$ cat src/rtl/adc_osr_pkg.sv
// Shared definitions for the ADC oversampling path: result width, OSR mode
// encodings and the largest oversampling ratio.
package adc_osr_pkg;

  localparam int ADC_OSR_DATA_W      = 16;
  localparam int ADC_OSR_MAX_SAMPLES = 256;

  typedef enum logic [2:0] {
    OSR_BYPASS = 3'b000,
    OSR_X4     = 3'b001,
    OSR_X16    = 3'b010,
    OSR_X64    = 3'b011,
    OSR_X256   = 3'b100
  } osr_mode_e;

endpackage

$ cat src/rtl/adc_strobe_sync.sv
// Brings an asynchronous strobe into clk and emits a one-cycle pulse per
// rising edge of the strobe.
module adc_strobe_sync #(
  parameter int SYNC_STAGES = 2
) (
  input  logic clk,
  input  logic rst_n,
  input  logic async_in,
  output logic pulse_out
);

  logic [SYNC_STAGES-1:0] sync_q, sync_d;
  logic                   edge_q, edge_d;

  always_comb begin
    sync_d = {sync_q[SYNC_STAGES-2:0], async_in};
    edge_d = sync_q[SYNC_STAGES-1];
  end

  always_ff @(posedge clk or negedge rst_n) begin
    if (!rst_n) begin
      sync_q <= '0;
      edge_q <= 1'b0;
    end else begin
      sync_q <= sync_d;
      edge_q <= edge_d;
    end
  end

  assign pulse_out = sync_q[SYNC_STAGES-1] & ~edge_q;

endmodule

$ cat src/rtl/adc_osr_reader.sv
// System-clock consumer of oversampler results: synchronises the done strobe,
// buffers results in a FWFT FIFO and tracks accepted count and overflow.
module adc_osr_reader
  import adc_osr_pkg::*;
#(
  parameter int FIFO_DEPTH  = 4,
  parameter int SYNC_STAGES = 2,
  parameter int DATA_W      = ADC_OSR_DATA_W
) (
  input  logic                          clk,
  input  logic                          rst_n,
  input  logic [DATA_W-1:0]             osr_data_in,
  input  logic                          osr_done_in,
  input  logic                          enable_in,
  input  logic                          rd_ready_in,
  output logic                          rd_valid_out,
  output logic [DATA_W-1:0]             rd_data_out,
  output logic [$clog2(FIFO_DEPTH):0]   fifo_level_out,
  output logic                          overflow_out,
  input  logic                          overflow_clr_in,
  output logic [15:0]                   sample_count_out
);

  localparam int PTR_W = $clog2(FIFO_DEPTH);
  localparam int LVL_W = PTR_W + 1;
  localparam logic [LVL_W-1:0] FULL_LVL = LVL_W'(FIFO_DEPTH);

  logic capture;

  adc_strobe_sync #(
    .SYNC_STAGES (SYNC_STAGES)
  ) u_strobe_sync (
    .clk       (clk),
    .rst_n     (rst_n),
    .async_in  (osr_done_in),
    .pulse_out (capture)
  );

  logic [DATA_W-1:0] mem_q [FIFO_DEPTH];
  logic [PTR_W-1:0]  wr_ptr_q, wr_ptr_d;
  logic [PTR_W-1:0]  rd_ptr_q, rd_ptr_d;
  logic [LVL_W-1:0]  level_q, level_d;
  logic              overflow_q, overflow_d;
  logic [15:0]       count_q, count_d;
  logic              push, pop, full, wr_en, drop;

  always_comb begin
    push  = capture & enable_in;
    full  = (level_q == FULL_LVL);
    pop   = (level_q != '0) & rd_ready_in;
    // A pop in the same cycle frees the slot, so a full FIFO can still accept.
    wr_en = push & (~full | pop);
    drop  = push & full & ~pop;

    wr_ptr_d   = wr_en ? wr_ptr_q + PTR_W'(1) : wr_ptr_q;
    rd_ptr_d   = pop   ? rd_ptr_q + PTR_W'(1) : rd_ptr_q;
    count_d    = wr_en ? count_q + 16'd1      : count_q;

    level_d = level_q;
    if (wr_en && !pop)      level_d = level_q + LVL_W'(1);
    else if (pop && !wr_en) level_d = level_q - LVL_W'(1);

    overflow_d = overflow_q;
    if (overflow_clr_in) overflow_d = 1'b0;
    if (drop)            overflow_d = 1'b1;
  end

  always_ff @(posedge clk or negedge rst_n) begin
    if (!rst_n) begin
      wr_ptr_q   <= '0;
      rd_ptr_q   <= '0;
      level_q    <= '0;
      overflow_q <= 1'b0;
      count_q    <= 16'd0;
    end else begin
      wr_ptr_q   <= wr_ptr_d;
      rd_ptr_q   <= rd_ptr_d;
      level_q    <= level_d;
      overflow_q <= overflow_d;
      count_q    <= count_d;
    end
  end

  // Storage needs no reset: the head is masked to zero while empty.
  always_ff @(posedge clk) begin
    if (wr_en) mem_q[wr_ptr_q] <= osr_data_in;
  end

  assign rd_valid_out     = (level_q != '0);
  assign rd_data_out      = rd_valid_out ? mem_q[rd_ptr_q] : '0;
  assign fifo_level_out   = level_q;
  assign overflow_out     = overflow_q;
  assign sample_count_out = count_q;

endmodule

$ cat config.mk
export PLATFORM = ihp-sg13g2
export DESIGN_NAME = adc_osr_reader
export DESIGN_NICKNAME = d
export VERILOG_FILES = /design/src/rtl/adc_osr_pkg.sv /design/src/rtl/adc_strobe_sync.sv /design/src/rtl/adc_osr_reader.sv
export SDC_FILE = /design/constraint.sdc
export NUM_CORES = 1
export LEC_CHECK = 0
export BUFFER_PORTS_ARGS = -buffer_cell sg13g2_buf_2
export CORE_MARGIN = 20
export CORE_UTILIZATION = 50
export CTS_CLUSTER_SIZE = 5
export DETAILED_ROUTE_END_ITERATION = 16
export PLACE_DENSITY_LB_ADDON = 0.2
export SLEW_MARGIN = 5
export SYNTH_ARGS = -nofsm -noshare
export SYNTH_HDL_FRONTEND = slang
export SYNTH_SLANG_ARGS = --single-unit
$ cat constraint.sdc
create_clock -name clk -period 1.1 [get_ports clk]
set_input_delay 0.22 -clock clk [delete_from_list [all_inputs] [get_ports clk]]
set_output_delay 0.22 -clock clk [all_outputs]
set_load 0.02 [all_outputs]
==> flow_summary.json, run 1 <==
{
  "cts.sinks": 91,
  "synth_area_um2": 7580,
  "rsz0062_at_grt": "yes",
  "setup-tns-final_ns": -2.88,
  "syn_avg_cell_area_um2": 25.9,
  "hold_viol": 0,
  "fanout_violations": 1,
  "dp_hpwl_um": 9250,
  "via_per_inst": 5.47,
  "final_net_count": 485,
  "synth_top_area_share_pct": 58.9,
  "total_power_mw": 12.6,
  "io_pins": 59,
  "r2r_cells": 5,
  "core_area_um2": 14400,
  "cts_buffers": 17,
  "initial_core_util_pct": 52.6,
  "wire_per_inst_um": 25.8,
  "drive_above_1_share_pct": 28.6,
  "fill_cells": 661,
  "std_cell_rows": 31,
  "maxCapViolations": 0,
  "grt_first_pass_wirelength_um": 19500,
  "clock_path_buffers": 2,
  "cp.required_ns": 0.88,
  "max-vdd-ir-drop_mv": 21.7,
  "routed_wirelength_um": 12300,
  "vias": 2604,
  "port-buffer-count": 58,
  "setup_viol": 31,
  "ys_types": 31,
  "status": "finished with violations",
  "synth_area_leaders": "dfrbpq_1 (59%), mux2_1 (16%), mux4_1 (8.0%), xnor2_1 (2.3%), nor2b_1 (2.0%)",
  "ys_seq_elements": 91,
  "yosysTopAreaCell": "dfrbpq_1",
  "final_util_pct": 67.5,
  "n_antenna_cell": 0,
  "root_buffer": "buf_4",
  "h-tree-depth": 4,
  "syn_to_final_growth_pct": 28.3,
  "drt_pre_antenna_iters": 4,
  "fin_ws_ns": -0.198,
  "synth_seq_area_share_pct": 58.9,
  "antenna_found_initial": 0,
  "cellLeakagePower_nw": 364,
  "die_height_um": 163,
  "ant_nets": 0,
  "first_iter_violations": 113,
  "period_share_pct": 118,
  "yosys_warnings": 1,
  "final.setup_skew_ns": 0.00477,
  "grt_use_total_pct": 6.52,
  "clk_pin_slew_ns": 0.04,
  "regArea_um2": 4470,
  "insertion_delay_ns": 0.33,
  "cp-start-kind": "flop",
  "powerDensity_nw_per_um2": 1300,
  "well_tap_count": 0,
  "timing.fmax_mhz": 770,
  "die_area_um2": 26600,
  "failed_checks": "fanout limit, setup timing",
  "critPathArrivalTime_ns": 1.08,
  "overflow": 0,
  "end_kind": "output pin",
  "min_path_type": "in2reg",
  "crit_type": "reg2out",
  "multi_input_area_um2": 2940,
  "critical_path_peak_fanout": 8,
  "max_slew_margin_pct": 90.4,
  "syn_inst": 292,
  "fp.dieW_um": 163,
  "grt_pass1_vias": 2938,
  "drc_errors": 0,
  "cts_tree": "built",
  "grt_start_max_net_pins": 17,
  "drv_slew": 0,
  "layout_min_cycle_time_ns": 1.30,
  "hold-path-cell-count": 3,
  "gp_congestion": 0.487,
  "worst_pin_slew_ns": 0.241
}
[area by class of cell]
cell class	count	area share (%)
clock buffer	27	4.78
timing repair buffer	107	13.6
clock inverter	5	0.280
multi-input combinational	176	30.2
inverter	6	0.392
tie	64	4.78
sequential	91	46.0
[where the power goes]
| part | switching [mW] | total (mW) | internal, mW |
|---|---|---|---|
| combinational | 1.40 | 3.87 | 2.47 |
| clock | 0.818 | 2.03 | 1.21 |
| sequential | 0.459 | 6.72 | 6.26 |
[cells by family (layout without fill, tap and decap cells)]
group,Yosys count,count (layout),synth area share [%]
multiplexers,81,81,23.6
AND/OR/NAND/NOR,64,64,8.05
other,1,64,0.0958
AO/OA/AOI/OAI,11,11,1.60
buffers and inverters,24,145,3.95
flip-flops,91,91,58.9
XOR/XNOR,20,20,3.83
[per-stage QoR]
stage / instance area (um^2) / hold WS, ns / instances / setup WS (ns)
floorplan: 8110 / 0.184 / 355 / -0.00922
global placement: 8720 / 0.184 / 434 / -0.102
detailed placement: 8720 / 0.184 / 434 / -0.128
CTS: 9530 / 0.0794 / 474 / -0.210
global route: 9720 / 0.0778 / 476 / -0.269
finish: 9720 / 0.0861 / 476 / -0.198
[cell usage after synthesis]
cell type  instances
tiehi              1
buf_2              2
and3_1             3
a221oi_1           2
and2_1             2
mux4_1            16
or4_1              1
nor3_1             7
nor4_1             4
nor2_1             3
nand2b_1           1
nor2b_1           17
a21o_2             1
inv_1              6
xor2_1             8
nand4_1            3
mux2_1            65
o21ai_1            5
nand2_1            9
nor3_2             1
a21oi_1            2
buf_4              7
buf_1              4
dfrbpq_1          91
buf_8              5
nand3b_1           3
nand3_1            7
or3_1              1
or2_1              2
xnor2_1           12
a21oi_2            1
[routing by layer]
metal	vias up	wire length [um]	GRT usage (%)
Metal5	-	0	0
Metal1	1427	-	-
Metal4	0	74	0
Metal2	1158	6820	16.2
Metal3	19	5370	10.5
[layout by cell type (no fill, tap or decap), types with 2 or more instances in the layout]
master	count
buf_2	58
buf_4	6
a221oi_1	2
xor2_1	8
nor2b_2	11
nor2b_1	6
buf_1	29
nand3b_1	3
and3_1	2
xnor2_1	12
nor2_1	2
nor4_2	4
nor3_2	6
a21oi_1	2
nand2_1	9
or2_1	2
nand3_1	7
nor3_1	2
inv_1	10
mux4_1	16
mux2_1	65
tiehi	64
buf_8	40
nand4_1	3
dfrbpq_1	86
dfrbpq_2	5
o21ai_1	5
[sequential cells by signal, indices dropped and copies added, names as in the netlist]
| signal | count |
|---|---|
| mem_q | 64 |
| u_strobe_sync.edge_q | 1 |
| wr_ptr_q | 2 |
| rd_ptr_q | 2 |
| u_strobe_sync.sync_q | 2 |
| overflow_out | 1 |
| sample_count_out | 16 |
| fifo_level_out | 3 |
[worst max-delay path: stages (launching register included)]
cell and delay, ns:
dfrbpq_2 0.22, buf_8 0.12, mux4_1 0.23, nor2b_2 0.09
buf_2 0.09
[timing repair]
action / in CTS / in global routing
pin swaps: 5 / 12
cloned: 0 / 0
setup buffers: 7 / 3
hold buffers: 1 / 0
hold endpoints to repair: 1 / 0
setup endpoints to repair: 77 / 84
resized for setup: 33 / 24
[worst paths after layout]
check | from | end | slack, ns
worst max-delay path | rd_ptr_q[0]$_DFFE_PN0P_ | rd_data_out[8] | -0.20
worst min-delay path | overflow_clr_in | overflow_out$_DFFE_PN0P_ | 0.09
worst max register to register | u_strobe_sync.edge_q$_DFF_PN0_ | mem_q[0][10]$_DFFE_PP_ | -0.01
worst min register to register | u_strobe_sync.sync_q[0]$_DFF_PN0_ | u_strobe_sync.sync_q[1]$_DFF_PN0_ | 0.19
max in group asynchronous | rst_n | u_strobe_sync.edge_q$_DFF_PN0_ | 0.66
min in group asynchronous | rst_n | sample_count_out[15]$_DFFE_PN0P_ | 0.13
(Power assumes the default switching activity.)
==> run 2, diff against run 1 <==
PLACE_DENSITY = 0.76   (was default)
PLACE_DENSITY_LB_ADDON = default   (was 0.2)
==> run 2 against run 1 <==
The run still ends with fanout limit, setup timing unresolved; first-iteration DRC count is 7.1% lower; critical endpoint is now rd_data_out[11]; sequential share of layout area is 1.5 points lower; largest cell class unchanged; largest power group unchanged; count of clock-buffer cells in the layout stayed put; register-to-register slack hardly changed; final area is 3.4% higher; power is 2.4% higher; clock power is 2% higher.
==> flow_summary.json, run 2 (synthesis gave the netlist of run 1 again) <==
{
  "r2r-end": "mem_q[2][12]$_DFFE_PP_",
  "die_area_um2": 26600,
  "root_buffer": "buf_4",
  "grt.metal4_usage_pct": 0,
  "max_slew_margin_pct": 91.7,
  "hold_viol": 0,
  "grt_pass1_vias": 2957,
  "fanout_violations": 1,
  "via_per_inst": 5.45,
  "fin_ws_ns": -0.246,
  "vias": 2649,
  "use_metal3_pct": 9.92,
  "ant_nets": 0,
  "routed_wirelength_um": 12800,
  "rr_startpoint": "fifo_level_out[2]$_DFFE_PN0P_",
  "r2r_cells": 7,
  "drc_errors": 0,
  "crit_type": "reg2out",
  "fp.dieW_um": 163,
  "wire_per_inst_um": 26.3,
  "place_area_um2": 8810,
  "final_cell_mix": "dfrbpq_1 (87), mux2_1 (65), tiehi (64)",
  "core_area_um2": 14400,
  "reg2reg_slack_ns": -0.02,
  "cts_buffers": 17,
  "grt_first_pass_wirelength_um": 19600,
  "whs_ns": 0.0814,
  "max-vdd-ir-drop_mv": 15.4,
  "critPathArrivalTime_ns": 1.13,
  "setup_viol": 41,
  "failed_checks": "fanout limit, setup timing",
  "fill_cells": 596,
  "timing.fmax_mhz": 743,
  "well_tap_count": 0,
  "cp-start-kind": "flop",
  "hold_path_end": "overflow_out$_DFFE_PN0P_",
  "top_register": "mem_q",
  "grt_use_total_pct": 6.60,
  "end_kind": "output pin",
  "busiest_layer": "Metal2",
  "die_height_um": 163,
  "hold-path-cell-count": 3,
  "std_cell_rows": 31,
  "worst_pin_slew_ns": 0.209,
  "period_share_pct": 122,
  "rsz0062_at_grt": "yes",
  "critical_path_peak_fanout": 6,
  "io_pins": 59,
  "final_area_um2": 10000,
  "mostFrequentLayoutCell": "dfrbpq_1",
  "dp_cells": 439,
  "n_antenna_cell": 0,
  "min_path_type": "in2reg",
  "hp-start": "overflow_clr_in",
  "port-buffer-count": 58,
  "setup-tns-final_ns": -3.87,
  "gp_congestion": 0.484,
  "cellLeakagePower_nw": 365,
  "final_net_count": 495,
  "h-tree-depth": 4,
  "status": "finished with violations",
  "drv_slew": 0,
  "first_iter_violations": 105,
  "use_metal2_pct": 17.4,
  "clock_path_buffers": 2,
  "antenna_found_initial": 0,
  "drt_pre_antenna_iters": 4,
  "syn_to_final_growth_pct": 32.6,
  "powerDensity_nw_per_um2": 1290,
  "cp.required_ns": 0.88,
  "final_util_pct": 69.8,
  "maxCapViolations": 0,
  "overflow": 0,
  "drive_above_1_share_pct": 29.4,
  "cts_tree": "built",
  "clk_pin_slew_ns": 0.04,
  "initial_core_util_pct": 52.6,
  "fin_cells": 486,
  "final.setup_skew_ns": 0.00414,
  "layout_min_cycle_time_ns": 1.35,
  "insertion_delay_ns": 0.33,
  "largest_reg_flops": 64,
  "dp_hpwl_um": 9450,
  "grt_start_max_net_pins": 17,
  "cts.sinks": 91
}
-- run 2: power breakdown --
group | switching [mW] | total (mW) | internal, mW
logic | 1.47 | 4.12 | 2.65
clock network | 0.854 | 2.07 | 1.21
registers | 0.471 | 6.73 | 6.26
-- run 2: timing repair --
item,CTS,global route
setup buffers,11,6
hold buffers,1,0
pin swaps,2,8
endpoints found under the setup margin,36,95
endpoints found under the hold margin,1,0
resized for setup,20,56
-- run 2: per-stage QoR --
stage / power, mW / setup slack, ns
2_1_floorplan: 9.10 / -0.00922
3_3_place_gp: 10.1 / -0.0843
3_5_place_dp: 10.2 / -0.126
4_1_cts: 12.6 / -0.273
5_1_grt: 13.4 / -0.317
6_report: 12.9 / -0.246
-- run 2: final cells by class --
type	count	area, um^2	area share, %
inverters	6	38.1	0.379
repair buffers	117	1650	16.5
tie cells	64	464	4.62
multi-input cells	176	2930	29.2
flip-flops and latches	91	4470	44.5
clock buffers	27	464	4.62
clock inverters	5	27.2	0.271
-- run 2: worst max path at each step --
stage                                  startpoint                endpoint  slack, ns  depth (start not counted)
after global routing      rd_ptr_q[0]$_DFFE_PN0P_         rd_data_out[11]      -0.32                          5
after detailed placement                enable_in   mem_q[1][3]$_DFFE_PP_      -0.13                          6
after floorplan                         enable_in  mem_q[3][10]$_DFFE_PP_     -0.009                          7
final                     rd_ptr_q[0]$_DFFE_PN0P_         rd_data_out[11]      -0.25                          5
after CTS                 rd_ptr_q[0]$_DFFE_PN0P_         rd_data_out[14]      -0.27                          5
after global placement                  enable_in  mem_q[1][11]$_DFFE_PP_      -0.08                          6
-- run 2: per-layer routing --
metal	wire (um)	vias up
Metal1	-	1445
Metal2	7480	1178
Metal3	5150	26
Metal4	151	0
Metal5	0	-
-- run 2: critical path, cell delays in order, from the launching register on --
cell      delay [ns]
dfrbpq_2        0.19
buf_8           0.09
buf_16          0.08
mux4_1          0.20
nor2b_2         0.13
buf_8           0.10
==> run 3, diff against run 2 <==
BUFFER_PORTS_ARGS = -buffer_cell sg13g2_buf_4   (was -buffer_cell sg13g2_buf_2)
CORE_UTILIZATION = 30   (was 50)
PLACE_DENSITY = default   (was 0.76)
==> run 3 against run 2 <==
The run still ends with fanout limit, setup timing unresolved; critical endpoint is now rd_data_out[13]; final area up 3.9%; global-route usage down 1.9 points; routed wire length up 4.2%; first-iteration DRC count up 7.6%; power up 9.6%; largest cell class unchanged; non-clock buffer count down 6; worst setup slack better by 0.082 ns; clock skew up 0.0020 ns; final cell count down 1.2%; register-to-register slack better by 0.03 ns; count of clock-buffer cells in the layout unchanged.
==> flow_summary.json, run 3 (synthesis gave the netlist of run 1 again) <==
{
  "cp-start-kind": "flop",
  "initial_core_util_pct": 30.9,
  "insertion_delay_ns": 0.30,
  "crit_path_top_delay_cell": "mux4_1",
  "clk_pin_slew_ns": 0.03,
  "drv_slew": 0,
  "wl_metal4_um": 107,
  "drt-metal2-wl_um": 7450,
  "failed_checks": "fanout limit, setup timing",
  "period_share_pct": 115,
  "well_tap_count": 0,
  "grt_start_max_net_pins": 17,
  "status": "finished with violations",
  "io_pins": 59,
  "setup-tns-final_ns": -2.23,
  "rsz0062_at_grt": "yes",
  "grt_first_pass_wirelength_um": 20300,
  "fin_ws_ns": -0.164,
  "hold_viol": 0,
  "final_cell_mix": "dfrbpq_1 (86), mux2_1 (65), tiehi (64)",
  "n_antenna_cell": 0,
  "fin_cells": 480,
  "final.setup_skew_ns": 0.00612,
  "cp.required_ns": 0.88,
  "timing.fmax_mhz": 791,
  "drt_pre_antenna_iters": 4,
  "routed_wirelength_um": 13300,
  "cellLeakagePower_nw": 970,
  "port-buffer-count": 58,
  "min_path_type": "in2reg",
  "first_iter_violations": 113,
  "max-vdd-ir-drop_mv": 12.8,
  "slowest_delay_ns": 0.24,
  "clock_path_buffers": 2,
  "metal3WireLength_um": 5770,
  "critical_path_peak_fanout": 6,
  "cts.sinks": 91,
  "mostFrequentLayoutCell": "dfrbpq_1",
  "cts_buffers": 17,
  "max_slew_margin_pct": 91.0,
  "top_register": "mem_q",
  "crit_type": "reg2out",
  "worst_pin_slew_ns": 0.225,
  "cts_tree": "built",
  "fp.dieW_um": 199,
  "ant_nets": 0,
  "powerDensity_nw_per_um2": 1360,
  "drive_above_1_share_pct": 29.8,
  "gp_congestion": 0.486,
  "final_net_count": 489,
  "drc_errors": 0,
  "wire_per_inst_um": 27.8,
  "die_area_um2": 39600,
  "overflow": 0,
  "core_area_um2": 24500,
  "syn_to_final_growth_pct": 37.8,
  "maxCapViolations": 0,
  "grt_pass1_vias": 2922,
  "dp_cells": 437,
  "antenna_found_initial": 0,
  "end_kind": "output pin",
  "via_per_inst": 5.52,
  "std_cell_rows": 41,
  "fill_cells": 1423,
  "layout_min_cycle_time_ns": 1.26,
  "setup_viol": 17,
  "cpMostUsedCell": "buf_8",
  "grt_use_total_pct": 4.65,
  "crit_chain": "buf_8 -> mux4_1 -> nor2b_2 -> buf_8",
  "root_buffer": "buf_8",
  "h-tree-depth": 4,
  "die_height_um": 199,
  "largest_reg_flops": 64,
  "critPathArrivalTime_ns": 1.04,
  "vias": 2651,
  "dp_hpwl_um": 9990,
  "fanout_violations": 1
}
## run 3: what timing repair did
item,in CTS,in global routing
hold endpoints to repair,1,0
cloned,0,0
setup buffers,7,4
hold buffers,1,0
gates resized for setup,31,33
setup endpoints to repair,28,91
pin swaps,3,4
## run 3: area by class of cell
type / instances / area [um^2] / share of cell area, %
flip-flops and latches: 91 / 4470 / 42.8
repair buffers: 111 / 1670 / 16.0
multi-input cells: 176 / 2960 / 28.3
clock inverters: 5 / 27.2 / 0.261
tie cells: 64 / 464 / 4.45
clock buffers: 27 / 822 / 7.87
inverters: 6 / 32.7 / 0.313
## run 3: critical path, delay by kind of cell (launching register included)
| kind | cells | cell delay, ns |
|---|---|---|
| multiplexers | 1 | 0.24 |
| flip-flops | 1 | 0.21 |
| buffers and inverters | 2 | 0.19 |
| AND/OR/NAND/NOR | 1 | 0.10 |
## run 3: power breakdown
part / switching [mW] / internal, mW
clock: 1.03 / 2.29
sequential: 0.469 / 6.27
combinational: 1.45 / 2.64
## run 3: stage by stage
step | util [%] | area, um^2 | setup slack (ns) | total power, mW | hold slack, ns
after floorplan | - | 8110 | -0.00922 | 9.10 | 0.184
after global placement | 37.0 | 9080 | -0.108 | 10.3 | 0.185
after detailed placement | 37.0 | 9080 | -0.130 | 10.4 | 0.184
after CTS | 41.5 | 10200 | -0.193 | 14.2 | 0.0926
after global routing | 42.5 | 10400 | -0.229 | 14.7 | 0.0916
final | 42.5 | 10400 | -0.164 | 14.2 | 0.122
## run 3: metal layers
layer | GRT usage [%] | share of wire (%) | up-vias
Metal5 | 0 | 0 | -
Metal2 | 11.7 | 56 | 1192
Metal1 | - | - | 1436
Metal4 | 0 | 0.80 | 0
Metal3 | 7.40 | 43 | 23
## run 3: final timing paths
check                                                  start                                 to  slack (ns)  depth (start not counted)
setup reg to reg           u_strobe_sync.sync_q[1]$_DFF_PN0_              mem_q[0][4]$_DFFE_PP_        0.01                          6
max in group asynchronous                              rst_n      fifo_level_out[1]$_DFFE_PN0P_        0.68                          2
hold / removal                               osr_data_in[11]             mem_q[0][11]$_DFFE_PP_        0.12                          2
hold reg to reg            u_strobe_sync.sync_q[0]$_DFF_PN0_  u_strobe_sync.sync_q[1]$_DFF_PN0_        0.19                          0
min in group asynchronous                              rst_n   sample_count_out[15]$_DFFE_PN0P_        0.13                          1
setup / recovery                     rd_ptr_q[0]$_DFFE_PN0P_                    rd_data_out[13]       -0.16                          4
